==> config.mk <==
export PLATFORM = asap7
export DESIGN_NAME = bcd_to_bin
export DESIGN_NICKNAME = d
export VERILOG_FILES = /design/src/rtl/bcd_pkg.sv /design/src/rtl/bcd_digit_adj.sv /design/src/rtl/bcd_to_bin.sv
export SDC_FILE = /design/constraint.sdc
export NUM_CORES = 1
export LEC_CHECK = 0
export ABC_AREA = 1
export BUFFER_PORTS_ARGS = -buffer_cell BUFx2_ASAP7_75t_R
export CORE_ASPECT_RATIO = 1.4
export CORE_MARGIN = 2
export CORE_UTILIZATION = 24
export CORNER = BC
export CTS_BUF_LIST = BUFx2_ASAP7_75t_R
export DETAILED_ROUTE_END_ITERATION = 10
export GPL_TIMING_DRIVEN = 0
export PLACE_DENSITY = 0.51
export SLEW_MARGIN = 0
export SYNTH_ARGS = -nofsm -noshare
export SYNTH_HDL_FRONTEND = slang
export SYNTH_SLANG_ARGS = --single-unit
==> constraint.sdc <==
# times in ps, capacitances in fF
create_clock -name clk -period 180 [get_ports clk]
set_clock_uncertainty 20 [all_clocks]
set_input_delay 9 -clock clk [delete_from_list [all_inputs] [get_ports clk]]
set_output_delay 9 -clock clk [all_outputs]
set_load 1 [all_outputs]
==> src/rtl/bcd_pkg.sv <==
// -----------------------------------------------------------------------------
// bcd_pkg
// Shared definitions for the BCD conversion/arithmetic family:
//   - state_t       : FSM state encoding used by bcd_to_bin
//   - DIGIT_MAX     : largest legal BCD digit value
//   - ADJ_THRESH    : digit value at or above which a correction is applied
//   - ADJ_OFFSET    : correction amount subtracted after a right shift
//   - digit_invalid : flags a 4-bit nibble that is not a legal BCD digit
// -----------------------------------------------------------------------------
package bcd_pkg;

  typedef enum logic [1:0] {
    ST_IDLE  = 2'd0,
    ST_SHIFT = 2'd1,
    ST_DONE  = 2'd2
  } state_t;

  localparam logic [3:0] DIGIT_MAX  = 4'd9;
  localparam logic [3:0] ADJ_THRESH = 4'd8;
  localparam logic [3:0] ADJ_OFFSET = 4'd3;

  // A nibble above 9 cannot appear in a well-formed BCD operand.
  function automatic logic digit_invalid(input logic [3:0] digit);
    return (digit > DIGIT_MAX);
  endfunction

endpackage

==> src/rtl/bcd_digit_adj.sv <==
// -----------------------------------------------------------------------------
// bcd_digit_adj
// Per-digit correction step of the reverse double-dabble conversion. After a
// right shift, a bit leaving the next-higher digit lands in this digit's MSB
// carrying weight 8, while its true decimal weight is 5; subtracting 3 from
// any digit that reached 8 or more restores the correct decimal value.
// Ports:
//   i_digit : 4-bit digit after the shift
//   o_digit : corrected 4-bit digit
// -----------------------------------------------------------------------------
module bcd_digit_adj
  import bcd_pkg::*;
(
  input  logic [3:0] i_digit,
  output logic [3:0] o_digit
);

  // Conditional subtract-3 correction.
  always_comb begin
    o_digit = i_digit;
    if (i_digit >= ADJ_THRESH) begin
      o_digit = i_digit - ADJ_OFFSET;
    end else begin
      o_digit = i_digit;
    end
  end

endmodule

==> src/rtl/bcd_to_bin.sv <==
// -----------------------------------------------------------------------------
// bcd_to_bin
// Sequential packed-BCD to unsigned-binary converter using reverse double
// dabble: 4*DIGITS shift/correct iterations move the decimal value from the
// BCD working register into the binary working register.
// Ports:
//   clk     : rising-edge clock
//   rst     : synchronous active-high reset
//   start   : conversion request, only honoured while ready=1
//   bcd_in  : packed BCD operand, digit 0 in bits [3:0]
//   ready   : idle and able to accept start
//   valid   : one-cycle pulse marking bin_out/err as a fresh result
//   bin_out : binary result, held until the next accepted start completes
//   err     : operand contained a digit above 9 (bin_out forced to 0)
// -----------------------------------------------------------------------------
module bcd_to_bin
  import bcd_pkg::*;
#(
  parameter int DIGITS = 4
) (
  input  logic                  clk,
  input  logic                  rst,
  input  logic                  start,
  input  logic [4*DIGITS-1:0]   bcd_in,
  output logic                  ready,
  output logic                  valid,
  output logic [4*DIGITS-1:0]   bin_out,
  output logic                  err
);

  localparam int             W    = 4 * DIGITS;
  localparam int             CW   = $clog2(W + 1);
  localparam logic [CW-1:0]  LAST = CW'(W - 1);

  state_t          r_state;
  state_t          w_state_nxt;
  logic [W-1:0]    r_bcd_work;
  logic [W-1:0]    r_bin_work;
  logic [CW-1:0]   r_cnt;
  logic            r_ready;
  logic            r_valid;
  logic            r_err;
  logic [W-1:0]    r_bin_out;

  logic            w_bad_digit;
  logic [2*W-1:0]  w_shift_cat;
  logic [W-1:0]    w_bcd_sh;
  logic [W-1:0]    w_bin_sh;
  logic [W-1:0]    w_bcd_adj;

  // Flag any nibble of the incoming operand that is not a legal BCD digit.
  always_comb begin
    w_bad_digit = 1'b0;
    for (int d = 0; d < DIGITS; d++) begin
      if (digit_invalid(bcd_in[4*d +: 4])) begin
        w_bad_digit = 1'b1;
      end else begin
        w_bad_digit = w_bad_digit;
      end
    end
  end

  // One-bit right shift of the concatenated {bcd_work, bin_work} pair.
  always_comb begin
    w_shift_cat = {1'b0, r_bcd_work, r_bin_work[W-1:1]};
    w_bcd_sh    = w_shift_cat[2*W-1:W];
    w_bin_sh    = w_shift_cat[W-1:0];
  end

  // Correction of every shifted BCD digit.
  for (genvar g = 0; g < DIGITS; g++) begin : g_adj
    bcd_digit_adj u_adj (
      .i_digit (w_bcd_sh[4*g +: 4]),
      .o_digit (w_bcd_adj[4*g +: 4])
    );
  end

  // Next-state logic of the IDLE/SHIFT/DONE controller.
  always_comb begin
    w_state_nxt = r_state;
    case (r_state)
      ST_IDLE: begin
        if (start) begin
          w_state_nxt = w_bad_digit ? ST_DONE : ST_SHIFT;
        end else begin
          w_state_nxt = ST_IDLE;
        end
      end
      ST_SHIFT: begin
        if (r_cnt == LAST) begin
          w_state_nxt = ST_DONE;
        end else begin
          w_state_nxt = ST_SHIFT;
        end
      end
      // Start during DONE is deliberately not looked at.
      ST_DONE: w_state_nxt = ST_IDLE;
      default: w_state_nxt = ST_IDLE;
    endcase
  end

  // State register.
  always_ff @(posedge clk) begin
    if (rst) begin
      r_state <= ST_IDLE;
    end else begin
      r_state <= w_state_nxt;
    end
  end

  // Working registers, iteration counter and registered outputs.
  always_ff @(posedge clk) begin
    if (rst) begin
      r_bcd_work <= '0;
      r_bin_work <= '0;
      r_cnt      <= '0;
      r_ready    <= 1'b1;
      r_valid    <= 1'b0;
      r_err      <= 1'b0;
      r_bin_out  <= '0;
    end else begin
      // ready/valid are registered copies of the state being entered.
      r_ready <= (w_state_nxt == ST_IDLE);
      r_valid <= (w_state_nxt == ST_DONE);
      case (r_state)
        ST_IDLE: begin
          if (start) begin
            r_bcd_work <= bcd_in;
            r_bin_work <= '0;
            r_cnt      <= '0;
            r_err      <= w_bad_digit;
            if (w_bad_digit) begin
              r_bin_out <= '0;
            end else begin
              r_bin_out <= r_bin_out;
            end
          end else begin
            r_bcd_work <= r_bcd_work;
          end
        end
        ST_SHIFT: begin
          r_bcd_work <= w_bcd_adj;
          r_bin_work <= w_bin_sh;
          r_cnt      <= r_cnt + 1'b1;
          // The last shift leaves the final binary value in w_bin_sh.
          if (r_cnt == LAST) begin
            r_bin_out <= w_bin_sh;
          end else begin
            r_bin_out <= r_bin_out;
          end
        end
        ST_DONE: begin
          r_bin_out <= r_bin_out;
        end
        default: begin
          r_bin_out <= r_bin_out;
        end
      endcase
    end
  end

  assign ready   = r_ready;
  assign valid   = r_valid;
  assign err     = r_err;
  assign bin_out = r_bin_out;

endmodule
=== Yosys cells after proc, flatten, opt, wreduce, memory -nomap -nowiden ===
Cells that the tools add are included.

* Input port bits: 19
* Register bits after elaboration: 58

* Eq/ne operators: 6
* Muxes and demuxes: 22
* $lt $le $gt $ge: 8
* Reductions and logical operators: 6
* Add/subtract/negate cells: 5

{| class="wikitable"
|+ Operators by type and width
! operator !! count
|-
| 16-bit case mux with 2 select lines || 3
|-
| 16-bit 2-to-1 mux || 5
|-
| 4-bit greater-than comparator, second input constant || 4
|-
| 4-bit 2-to-1 mux || 4
|-
| 4-bit >= comparator, second input constant || 3
|-
| 4-bit by 2-bit subtractor with 4-bit output, second input constant || 3
|-
| 5-bit case mux with 2 select lines || 1
|-
| 2-bit 2-to-1 mux || 3
|-
| 2-bit != test, second input constant || 3
|-
| 5-bit by 1-bit adder with 5-bit output, second input constant || 1
|-
| 5-bit by 4-bit equality test with 1-bit output, second input constant || 1
|-
| 5-bit 2-to-1 mux || 1
|-
| 3-bit by 4-bit >= comparator with 1-bit output, second input constant || 1
|-
| 2-bit logical NOT || 2
|-
| 1-bit 2-to-1 mux || 4
|-
| 2-bit case mux with 2 select lines || 1
|-
| 2-bit AND reduction || 2
|-
| 4-bit AND reduction || 1
|-
| 3-bit by 2-bit subtractor with 4-bit output, second input constant || 1
|-
| 2-bit by 1-bit equality test with 1-bit output, second input constant || 1
|-
| 2-bit equality test, second input constant || 1
|-
| 2-bit nonzero test || 1
|}

=== Logic depth before layout (Yosys ltp) ===
Gate-level depths: netlist of the first run.

* Depth in word-level cells: 9
* Depth in mapped cells: 8
* Depth with buffers taken out: 6

=== By module ===
From an unflattened synthesis of the first run, not the netlist that was laid out.

* Cells, all modules: 365
* Area total of the unflattened synthesis: 48.012 sq um

{| class="wikitable"
|+ By module, submodules not included
! module !! times used !! seq. area each (sq um) !! cells each !! area each (sq um)
|-
| bcd_to_bin || 1 || 16.330 || 317 || 42.297
|-
| bcd_digit_adj || 4 || 0.000 || 12 || 1.429
|}

=== Least setup slack after synthesis of the first run ===
Ideal clock, no wire load.

* Kind: register to register
* From: register r_cnt[0]
* To: register r_bin_out[10], in the netlist bin_out[10]
* Required time: 146.1 ps
* Stages on the path, launching flop included: 8
* Setup slack: -14.7 ps
* Arrival time: 160.9 ps
* Library setup time: 13.9 ps
* Period minus slack after synthesis: 194.7 ps
* Cells stage by stage: DFFHQNx1 -> NOR2x2 -> NAND3x2 -> NOR2x2 -> NAND2x2 -> BUFx12f -> NAND3x1 -> AOI21x1

* Longest elaborated chain between the ends: 3

{| class="wikitable"
|+ Ends and longest elaborated chain
! item !! RTL line !! RTL
|-
| start, declared || bcd_to_bin.sv:39 || <nowiki>logic [CW-1:0] r_cnt;</nowiki>
|-
| start signal, assigned || bcd_to_bin.sv:144 || <nowiki>r_cnt <= r_cnt + 1'b1;</nowiki>
|-
| 5-bit by 4-bit equality test with 1-bit output || bcd_to_bin.sv:146 || <nowiki>if (r_cnt == LAST) begin</nowiki>
|-
| 2-bit != test (no line) || -- ||
|-
| 4-bit AND reduction (no line) || -- ||
|-
| end signal, assigned || bcd_to_bin.sv:147 || <nowiki>r_bin_out <= w_bin_sh;</nowiki>
|-
| end signal, assigned || bcd_to_bin.sv:149 || <nowiki>r_bin_out <= r_bin_out;</nowiki>
|-
| end signal, assigned || bcd_to_bin.sv:153 || <nowiki>r_bin_out <= r_bin_out;</nowiki>
|-
| end, declared || bcd_to_bin.sv:43 || <nowiki>logic [W-1:0] r_bin_out;</nowiki>
|}

Every way passes these cells.
A chain may end at the register's enable or synchronous reset.

=== Worst setup path after layout of the first run ===
* From: register r_cnt[0]
* To: register r_bin_out[2], in the netlist bin_out[2]

Same word-level chain as after synthesis.

==> results of run 1 <==
## power breakdown
group	switching, mW	internal [mW]
registers	0.0168	0.486
logic	0.105	0.105
clock network	0.151	0.0543
## stage by stage
step,setup slack (ps),utilization,cell area (µm²)
6_report,-1.25,0.321,56.5
5_1_grt,-5.52,0.321,56.5
4_1_cts,-1.96,0.319,56.1
3_5_place_dp,-23.6,0.281,49.4
3_3_place_gp,-20.9,0.281,49.4
2_1_floorplan,-10.8,-,43.3
## flip-flops by register name, summed over array words and instances (netlist names)
register,count
ready,1
r_bin_work,15
err,1
bin_out,16
r_state,2
r_cnt,5
r_bcd_work,16
## worst register-to-register path, stage delays in order, from the launching register on
cell and delay [ps]:
DFFHQNx2 51, NOR2x2 15, NAND3x2 17, NOR2x2 12, NAND2x2 13, BUFx6f 19, NAND3x1 13, AOI21x1 9
## what timing repair did
action	in CTS	in global routing
gates resized for setup	17	5
setup endpoints to repair	51	31
hold endpoints to repair	25	1
pin swaps	6	6
setup buffers	12	1
hold buffers	59	1
gates cloned	1	0
## cells in the final DEF (no fill, tap or decap), types with 5 or more instances in the layout
| master | instances |
|---|---|
| BUFx6f | 13 |
| AO21x1 | 13 |
| INVx1 | 35 |
| NAND2x1 | 15 |
| NOR2x1 | 40 |
| DFFHQNx1 | 53 |
| XOR2x2 | 9 |
| OAI21x1 | 28 |
| AND3x1 | 5 |
| NAND3x1 | 15 |
| BUFx3 | 8 |
| OA21x2 | 25 |
| BUFx2 | 111 |
| AOI21x1 | 28 |
## logic make-up after synthesis
group / count (synthesis)
compound gates: 106
xor+xnor: 9
buf+inv: 59
flops: 56
simple gates: 90
## final cells by class
cell class              instances  area [µm²]
fillers                       861         119
multi-input cells             205        23.2
flip-flops and latches         56        16.4
repair buffers                111        8.68
well taps                     116        3.38
plain buffers                  18        2.26
inverters                      41        1.98
clock buffers                   7       0.510
clock inverters                 1      0.0583
## metal layers
metal	GRT usage	vias up	share of wire
M1	-	1281	-
M4	0.0129	24	0.054
M7	0	-	0
M5	0.0107	0	0.030
M3	0.0876	88	0.52
M6	0	0	0
M2	0.0836	1687	0.39
## worst max path at each step
stage / start / end / slack [ps] / cells past startpoint
finish: r_cnt[0] / bin_out[2] / -1 / 7
global route: r_cnt[0] / bin_out[8] / -6 / 7
CTS: r_cnt[1] / bin_out[8] / -2 / 7
detailed placement: r_cnt[0] / bin_out[8] / -24 / 7
global placement: r_cnt[0] / bin_out[9] / -21 / 7
floorplan: r_cnt[0] / bin_out[10] / -11 / 7
==> metrics, run 1 <==
outcome=finished with violations; Final nets=between 400 and 500; end of the worst hold path=r_bcd_work[8]; sequential share of the synthesized area=0.381; wl on M2=about 380 µm; CP arrival=a little under 200 ps; Hold Vio Cnt, Final=0; die height=19.8 µm; Die Footprint=approximately 300 µm²; setup TNS=-1.57 ps; Finish-stage setup viols=4; post-synthesis compound-gate area fraction=0.274; Worst Setup Start Kind=flip-flop; vias in the first global route=3093; via count=about 3000; top-count cell post-synth=DFFHQNx1; share of cells above drive strength 1=0.446; failing checks=setup timing; crit-path max FO=7; Final min period=approximately 180 ps; first-pass GRT wire length=approximately 1600 µm; CTS sink count=between 50 and 60; slew margin rel.=0.834; routed wl M3=~500 µm; htree depth=2; Hold Crit Start=bcd_in[8]; f_max=between 5000 and 6000 MHz; Via density=approximately 5.5; Root Buffer=BUFx2; reg2reg end=bin_out[2]; final cell count without fillers=between 500 and 600; CP Data Required Time=192 ps; P_leak=~35 nW; Peak VDD IR=5.84 mV; DRT iter0 DRCs=55; worst-path cell chain=NOR2x2 -> NAND3x2 -> NOR2x2 -> NAND2x2 -> BUFx6f -> NAND3x1 -> AOI21x1; Core Area=about 180 µm²; drt drc=0; crit end category=flip-flop; Final period util=1.01; Total Power=roughly 920 µW; antenna cells=0; Synth Net Count=approximately 340; Final ANT Viol Nets=0; largest net degree at the start of global routing=16; Chip Width=between 15 and 20 µm; area delta synth->final=31.6%; pwr dens=about 16000 mW/mm²; Total GRT Usage=0.0404; ys flop type=DFFHQNx1; Commonest cells post-synth=56 x DFFHQNx1, 40 x NOR2x1, 36 x INVx1; Crit Path Category=flip-flop to flip-flop; Ports=38; FFs w/ async S/R, synth=0; GR Overflow Total=0; final wirelength=976 µm; Adder-Cell Fraction of Synth Area=0; Final Max Tran Viols=0; FP Rows=between 50 and 60; Routed WL per cell=~1.8 µm; worst slew pin tran=53.2 ps; FF+latch count, synth=between 50 and 60; CP peak stage delay=approximately 51 ps; first drt pass iteration count=3; Worst-Skew Late Latency=~45 ps; synth unique cells=32; Post-Syn Area per Cell=0.134 µm²; critical path's most frequent cell=NOR2x2; worst hold path type=input port to flip-flop; unrepaired setup endpoints after global routing=true; worst hold slack=between 1 and 1.5 ps; Reg2Reg Depth=7; CP max-delay cell=DFFHQNx2; Cell Area, Synth=~43 µm²; DP Cell Count=473; Final Wtd Congestion=roughly 0.51; IO buf count=37; largest family of logic cells by synthesized area=compound AO/OA/AOI/OAI gates; Num CTS Buffers=5; largest cells by area after synthesis=DFFHQNx1 38%, NOR2x1 8.2%, AOI21x1 7.6%; area leader, netlist=DFFHQNx1; post-synthesis simple-gate area fraction=0.228; number of buffers and inverters on the critical path=1; Ys Warns=1; Max-Cap Viols=0; Post-Synthesis Cells=320; Setup WS post-layout=-1.25 ps; worst reg2reg startpoint=r_cnt[0]; Initial Util=0.244; WL M4=~53 µm; worst reg2reg setup slack=-1 ps; HPWL Detailed=a little under 700 µm; XOR/XNOR Fraction of Synth Area=0.0336; CTS Buffer Depth=2; CTS tree=built; Cells on Worst Hold Path=7; clock-pin slew on the worst setup and hold paths=about 37 ps; Crit path max-delay family=simple AND/OR/NAND/NOR gates; post-synth top area share=0.381
Note: power is estimated with default switching activity, not from simulation.
==> run 2: changes to the inputs <==
Settings changed: HOLD_SLACK_MARGIN from default to 3.0, SLEW_MARGIN 0 to 25, SYNTH_HIERARCHICAL from default to 1, SYNTH_MINIMUM_KEEP_SIZE from default to 0.
==> run 2 against run 1 <==
Compared with the run above:
- the run still ends with setup timing unresolved
- power rose by 11%
- first-iteration DRC count up 9.1%
- global-route usage barely moved
- fmax down 3.7%
- non-clock buffer count is 43 higher
- largest power group unchanged
- highest routed layer unchanged
==> metrics, run 2 <==
outcome=finished with violations; failing checks=setup timing; Total Power=1.02 mW (+11%); Routed WL per cell=1.62 µm (-7.6%); Final Max Tran Viols=0 (unchanged); Hold Vio Cnt, Final=0 (unchanged); CTS tree=built; P_leak=44.9 nW (+29%); Adder-Cell Fraction of Synth Area=0 (unchanged); Core Area=196 µm² (+11%); first-pass GRT wire length=1740 µm (+11%); GR Overflow Total=0 (unchanged); area leader, netlist=DFFHQNx1; IO buf count=36 (-2.7%); worst reg2reg setup slack=-8 ps (-7 ps); Initial Util=0.245 (+0.00143); FF+latch count, synth=56 (unchanged); final cell count without fillers=650 (+17%); Util after Layout=0.344 (+0.0232); die height=20.7 µm (+4.6%); first drt pass iteration count=3 (unchanged); post-synth top area share=0.340 (-0.0404); Cell Area, Synth=48.0 µm² (+12%); post-synthesis compound-gate area fraction=0.288 (+0.0143); top-count cell post-synth=DFFHQNx1; share of cells above drive strength 1=0.506 (+0.0592); clock-pin slew on the worst setup and hold paths=38 ps (about the same); sequential share of the synthesized area=0.340 (-0.0404); setup TNS=-246 ps (-245 ps); Cells on Worst Hold Path=7 (unchanged); Setup WS post-layout=-8.19 ps (-6.94 ps); largest family of logic cells by synthesized area=compound AO/OA/AOI/OAI gates; FFs w/ async S/R, synth=0 (unchanged); largest cells by area after synthesis=DFFHQNx1 34%, OAI21x1 11%, OA21x2 8.5%; CTS sink count=56 (unchanged); Final nets=546 (+19%); worst slew pin tran=53.2 ps (+0.0498 ps); reg2reg end=r_bcd_work[8]; htree depth=2 (unchanged); worst hold slack=5.74 ps (+4.63 ps); Chip Width=16.0 µm (+4.3%); CP max-delay cell=DFFHQNx2; CP Data Required Time=194 ps (+2 ps); synth unique cells=32 (unchanged); ys flop type=DFFHQNx1; Die Footprint=331 µm² (+9.1%); Final period util=1.05 (+0.0385); DP Cell Count=526 (+11%); pwr dens=15200 mW/mm² (-6.7%); Root Buffer=BUFx2; f_max=5310 MHz (-3.7%); FP Rows=61 (+5.2%); Worst Setup Start Kind=flip-flop; post-synthesis simple-gate area fraction=0.244 (+0.0165); Worst-Skew Late Latency=45 ps (about the same); Peak VDD IR=4.59 mV (-21%); drt drc=0 (unchanged); via count=3519 (+14%); largest net degree at the start of global routing=18 (+2); final wirelength=1060 µm (+8.2%); most frequent cells in the layout=127 x BUFx2, 55 x DFFHQNx1, 46 x OAI21x1; most common cell after layout, fill and taps aside=BUFx2; Max-Cap Viols=0 (unchanged); Via density=5.41 (-2.4%); worst hold path type=input port to flip-flop; CP arrival=202 ps (+9 ps); Commonest cells post-synth=56 x DFFHQNx1, 46 x OAI21x1, 41 x INVx1; Design Area, Final=67.4 µm² (+19%); Total GRT Usage=0.0407 (+0.000292); worst reg2reg startpoint=r_state[1]; DP Area=54.6 µm² (+11%); Ports=38 (unchanged); Reg2Reg Depth=7 (unchanged); Final ANT Viol Nets=0 (unchanged); HPWL Detailed=728 µm (+7.0%); slew margin rel.=0.834 (about the same); area delta synth->final=40.3%; XOR/XNOR Fraction of Synth Area=0.0279 (-0.00570); worst-path cell chain=BUFx6f -> OAI21x1 -> INVx4 -> BUFx6f -> OA21x2 -> OAI21x1 -> AOI21x1; CTS Buffer Depth=2 (unchanged); Post-Syn Area per Cell=0.132 µm² (-1.9%); Final Wtd Congestion=0.520 (+1.3%); unrepaired setup endpoints after global routing=true; Num CTS Buffers=5 (unchanged); crit end category=flip-flop; crit-path max FO=5 (-2); pre-CTS setup slack=-23.9 ps (-0.326 ps); vias in the first global route=3576 (+16%); Crit Path Category=flip-flop to flip-flop; CP peak stage delay=57 ps (+7 ps); Post-Synthesis Cells=365 (+14%); Finish-stage setup viols=48 (+44); DRT iter0 DRCs=60 (+9.1%); Ys Warns=36 (+35); antenna cells=0 (unchanged); Hold Crit Start=bcd_in[7]; end of the worst hold path=r_bcd_work[7]; Final min period=188 ps (+6.94 ps)
run 2: timing repair:
action / CTS / global route
endpoints found under the hold margin: 40 / 1
pin swaps: 15 / 5
setup buffers: 30 / 2
endpoints found under the setup margin: 54 / 52
hold buffers: 79 / 1
cloned: 5 / 0
gates resized for setup: 41 / 6
run 2: kinds of logic (layout without fill, tap and decap cells):
kind of cell | after synthesis | count (layout)
AO/OA/AOI/OAI | 125 | 125
XOR/XNOR | 8 | 8
buffers and inverters | 72 | 232
flip-flops | 56 | 56
other | 1 | 4
AND/OR/NAND/NOR | 103 | 103
run 2: layer usage:
metal | wire [µm] | global-route usage | part of all wire
M4 | 62 | 0.0139 | 0.059
M3 | 556 | 0.0882 | 0.53
M6 | 0 | 0 | 0
M2 | 419 | 0.0859 | 0.40
M5 | 18 | 0.00774 | 0.017
M7 | 0 | 0 | 0
run 2: report_power, final:
group	switching, mW	internal [mW]
Clock	0.157	0.0522
Combinational	0.164	0.156
Sequential	0.00624	0.486
run 2: worst max-delay path, delay by kind of cell, from the launching register on:
kind / cells / cell delay (ps)
buffers and inverters: 3 / 47
DFF: 1 / 57
AOI/OAI and AO/OA: 4 / 50
run 2: how the worst max path moves through the flow:
stage,cells past startpoint,endpoint,from,slack (ps)
finish,7,r_bcd_work[8],r_state[1],-8
global route,7,r_bcd_work[10],r_state[1],-14
CTS,7,r_bcd_work[6],r_state[1],-7
detailed placement,7,r_bcd_work[10],r_state[0],-24
global placement,7,r_bcd_work[10],r_state[0],-24
floorplan,7,bin_out[10],r_cnt[0],-10
run 2: cell type report:
type	instances	area (µm²)
fillers	937	128
well taps	122	3.56
tie cells	4	0.175
clock buffers	6	0.437
plain buffers	19	2.92
inverters	52	2.71
flip-flops and latches	56	16.3
clock inverters	2	0.146
multi-input cells	236	28.4
repair buffers	153	12.7
==> run 3: changes to the inputs <==
Settings changed: CTS_BUF_LIST BUFx2_ASAP7_75t_R to BUFx2_ASAP7_75t_R BUFx4_ASAP7_75t_R BUFx8_ASAP7_75t_R.
==> run 3 against run 2 <==
Compared with the run above:
- the flow still finishes with violations (setup timing)
- cell count shrank 1.5%
- non-clock buffer count shrank 10
- final area shrank 2.6%
- critical path depth is the same
- critical endpoint is now r_bcd_work[10]
==> metrics, run 3 (synthesized netlist as in run 2, its figures left out) <==
outcome=finished with violations; failing checks=setup timing; final wirelength=1050 µm (-0.38%); die height=20.7 µm (unchanged); worst hold path type=input port to flip-flop; FP Rows=61 (unchanged); Die Footprint=331 µm² (unchanged); f_max=5320 MHz (about the same); CP arrival=203 ps (about the same); first drt pass iteration count=3 (unchanged); Crit path max-delay family=flip-flops; crit-path max FO=10 (+5); Routed WL per cell=1.64 µm (+1.2%); final cell count without fillers=640 (-1.5%); WL M4=52 µm (-16%); worst-path cell chain=INVx3 -> NOR2x2 -> INVx4 -> BUFx6f -> OA21x2 -> OAI21x1 -> AOI21x1; Via density=5.52 (+1.9%); first-pass GRT wire length=1680 µm (-3.1%); via count=3531 (+0.34%); most frequent cells in the layout=118 x BUFx2, 55 x DFFHQNx1, 46 x OAI21x1; Setup WS post-layout=-8.03 ps (+0.162 ps); CP max-delay cell=DFFHQNx2; Crit Path Category=flip-flop to flip-flop; CTS Buffer Depth=2 (unchanged); Hold Vio Cnt, Final=0 (unchanged); Total GRT Usage=0.0394 (-0.00123); Total Power=1.05 mW (+3.2%); CTS tree=built; CP Data Required Time=195 ps (about the same); worst reg2reg setup slack=-8 ps (about the same); Finish-stage setup viols=44 (-8.3%); IO buf count=36 (unchanged); DRT iter0 DRCs=51 (-15%); Final ANT Viol Nets=0 (unchanged); Root Buffer=BUFx4; wl on M2=442 µm (+5.5%); Final min period=188 ps (-0.162 ps); Reg2Reg Depth=7 (unchanged); Final Max Tran Viols=0 (unchanged); htree depth=2 (unchanged); reg2reg end=r_bcd_work[10]; Final period util=1.04 (about the same); crit end category=flip-flop; clock-pin slew on the worst setup and hold paths=23 ps (-14 ps); Final nets=536 (-1.8%); area delta synth->final=36.7%; CP peak stage delay=56 ps (-2 ps); Hold Crit Start=bcd_in[8]; Peak VDD IR=5.31 mV (+16%); end of the worst hold path=r_bcd_work[8]; worst slew pin tran=52.8 ps (-0.386 ps); drt drc=0 (unchanged); routed wl M3=533 µm (-4.1%); vias in the first global route=3491 (-2.4%); Chip Width=16.0 µm (unchanged); Cells on Worst Hold Path=7 (unchanged); number of buffers and inverters on the critical path=3 (unchanged); Num CTS Buffers=5 (unchanged); largest net degree at the start of global routing=18 (unchanged); Fillers=940 (+0.32%); CTS sink count=56 (unchanged); Ports=38 (unchanged); Core Area=196 µm² (unchanged); Final Wtd Congestion=0.520 (unchanged); Worst-Skew Late Latency=46 ps (about the same); Util after Layout=0.335 (-0.00894); Initial Util=0.245 (unchanged); pwr dens=16100 mW/mm² (+5.9%); antenna cells=0 (unchanged); P_leak=42.4 nW (-5.7%); worst reg2reg startpoint=r_state[1]; HPWL Detailed=728 µm (unchanged); DP Cell Count=526 (unchanged); unrepaired setup endpoints after global routing=true; GR Overflow Total=0 (unchanged); slew margin rel.=0.835 (+0.00121); Max-Cap Viols=0 (unchanged); Worst Setup Start Kind=flip-flop; share of cells above drive strength 1=0.486 (-0.0192); most common cell after layout, fill and taps aside=BUFx2; worst hold slack=3.92 ps (-1.82 ps)
-- run 3: cell count changes in the layout (fill, tap and decap cells not counted) --
cell     before  now
BUFx12f       7    6
BUFx2       127  118
BUFx3        24   18
BUFx4         0    5
BUFx4f        3    1
BUFx6f       17   20
NAND3x1      11   21
NAND3x2      11    1
NOR2x1       31   26
NOR2x2        6   11
-- run 3: where the power goes --
part           switching (mW)  total (mW)  leakage, nW  internal [mW]
clock                   0.161       0.242        0.522         0.0808
sequential            0.00621       0.491         9.20          0.485
combinational           0.163       0.322         32.6          0.159
-- run 3: worst max path at each step --
stage	startpoint	slack, ps	to	cells past startpoint
2_1_floorplan	r_cnt[0]	-10	bin_out[10]	7
3_3_place_gp	r_state[0]	-24	r_bcd_work[10]	7
3_5_place_dp	r_state[0]	-24	r_bcd_work[10]	7
4_1_cts	r_state[1]	-8	r_bcd_work[10]	7
5_1_grt	r_state[1]	-14	r_bcd_work[10]	7
6_report	r_state[1]	-8	r_bcd_work[10]	7
-- run 3: area by class of cell --
class / instances / area, µm² / area share
plain buffers: 20 / 2.92 / 0.0444
tie cells: 4 / 0.175 / 0.00267
inverters: 52 / 2.71 / 0.0413
multi-input cells: 236 / 27.4 / 0.417
flip-flops and latches: 56 / 16.3 / 0.249
clock buffers: 6 / 0.583 / 0.00889
repair buffers: 142 / 11.8 / 0.180
well taps: 122 / 3.56 / 0.0542
clock inverters: 2 / 0.146 / 0.00222
-- run 3: metrics by stage --
| step | setup WS, ps | instance area, µm² | TNS, ps |
|---|---|---|---|
| after floorplan | -9.88 | 48.4 | -239 |
| after global placement | -23.8 | 54.6 | -917 |
| after detailed placement | -23.9 | 54.6 | -923 |
| after CTS | -7.77 | 64.2 | -109 |
| after global routing | -14.1 | 65.6 | -378 |
| final | -8.03 | 65.6 | -136 |
-- run 3: timing repair --
action,in CTS,in global routing
gates cloned,2,2
pin swaps,5,7
hold buffers,75,0
endpoints found under the setup margin,54,44
setup buffers,23,5
gates resized for setup,20,15
endpoints found under the hold margin,39,0
-- run 3: routing by layer --
layer,global-route usage,share of wire,vias to the layer above
M3,0.0829,0.51,113
M6,0,0,0
M2,0.0856,0.42,1927
M1,-,-,1469
M5,0.0110,0.022,0
M4,0.0109,0.049,22
M7,0,0,-
-- run 3: worst reg2reg max path: cells and delay by family, from the launching register on --
family          cells  stage delay [ps]
buf+inv             3               47
simple gates        1               14
flops               1               56
compound gates      3               42
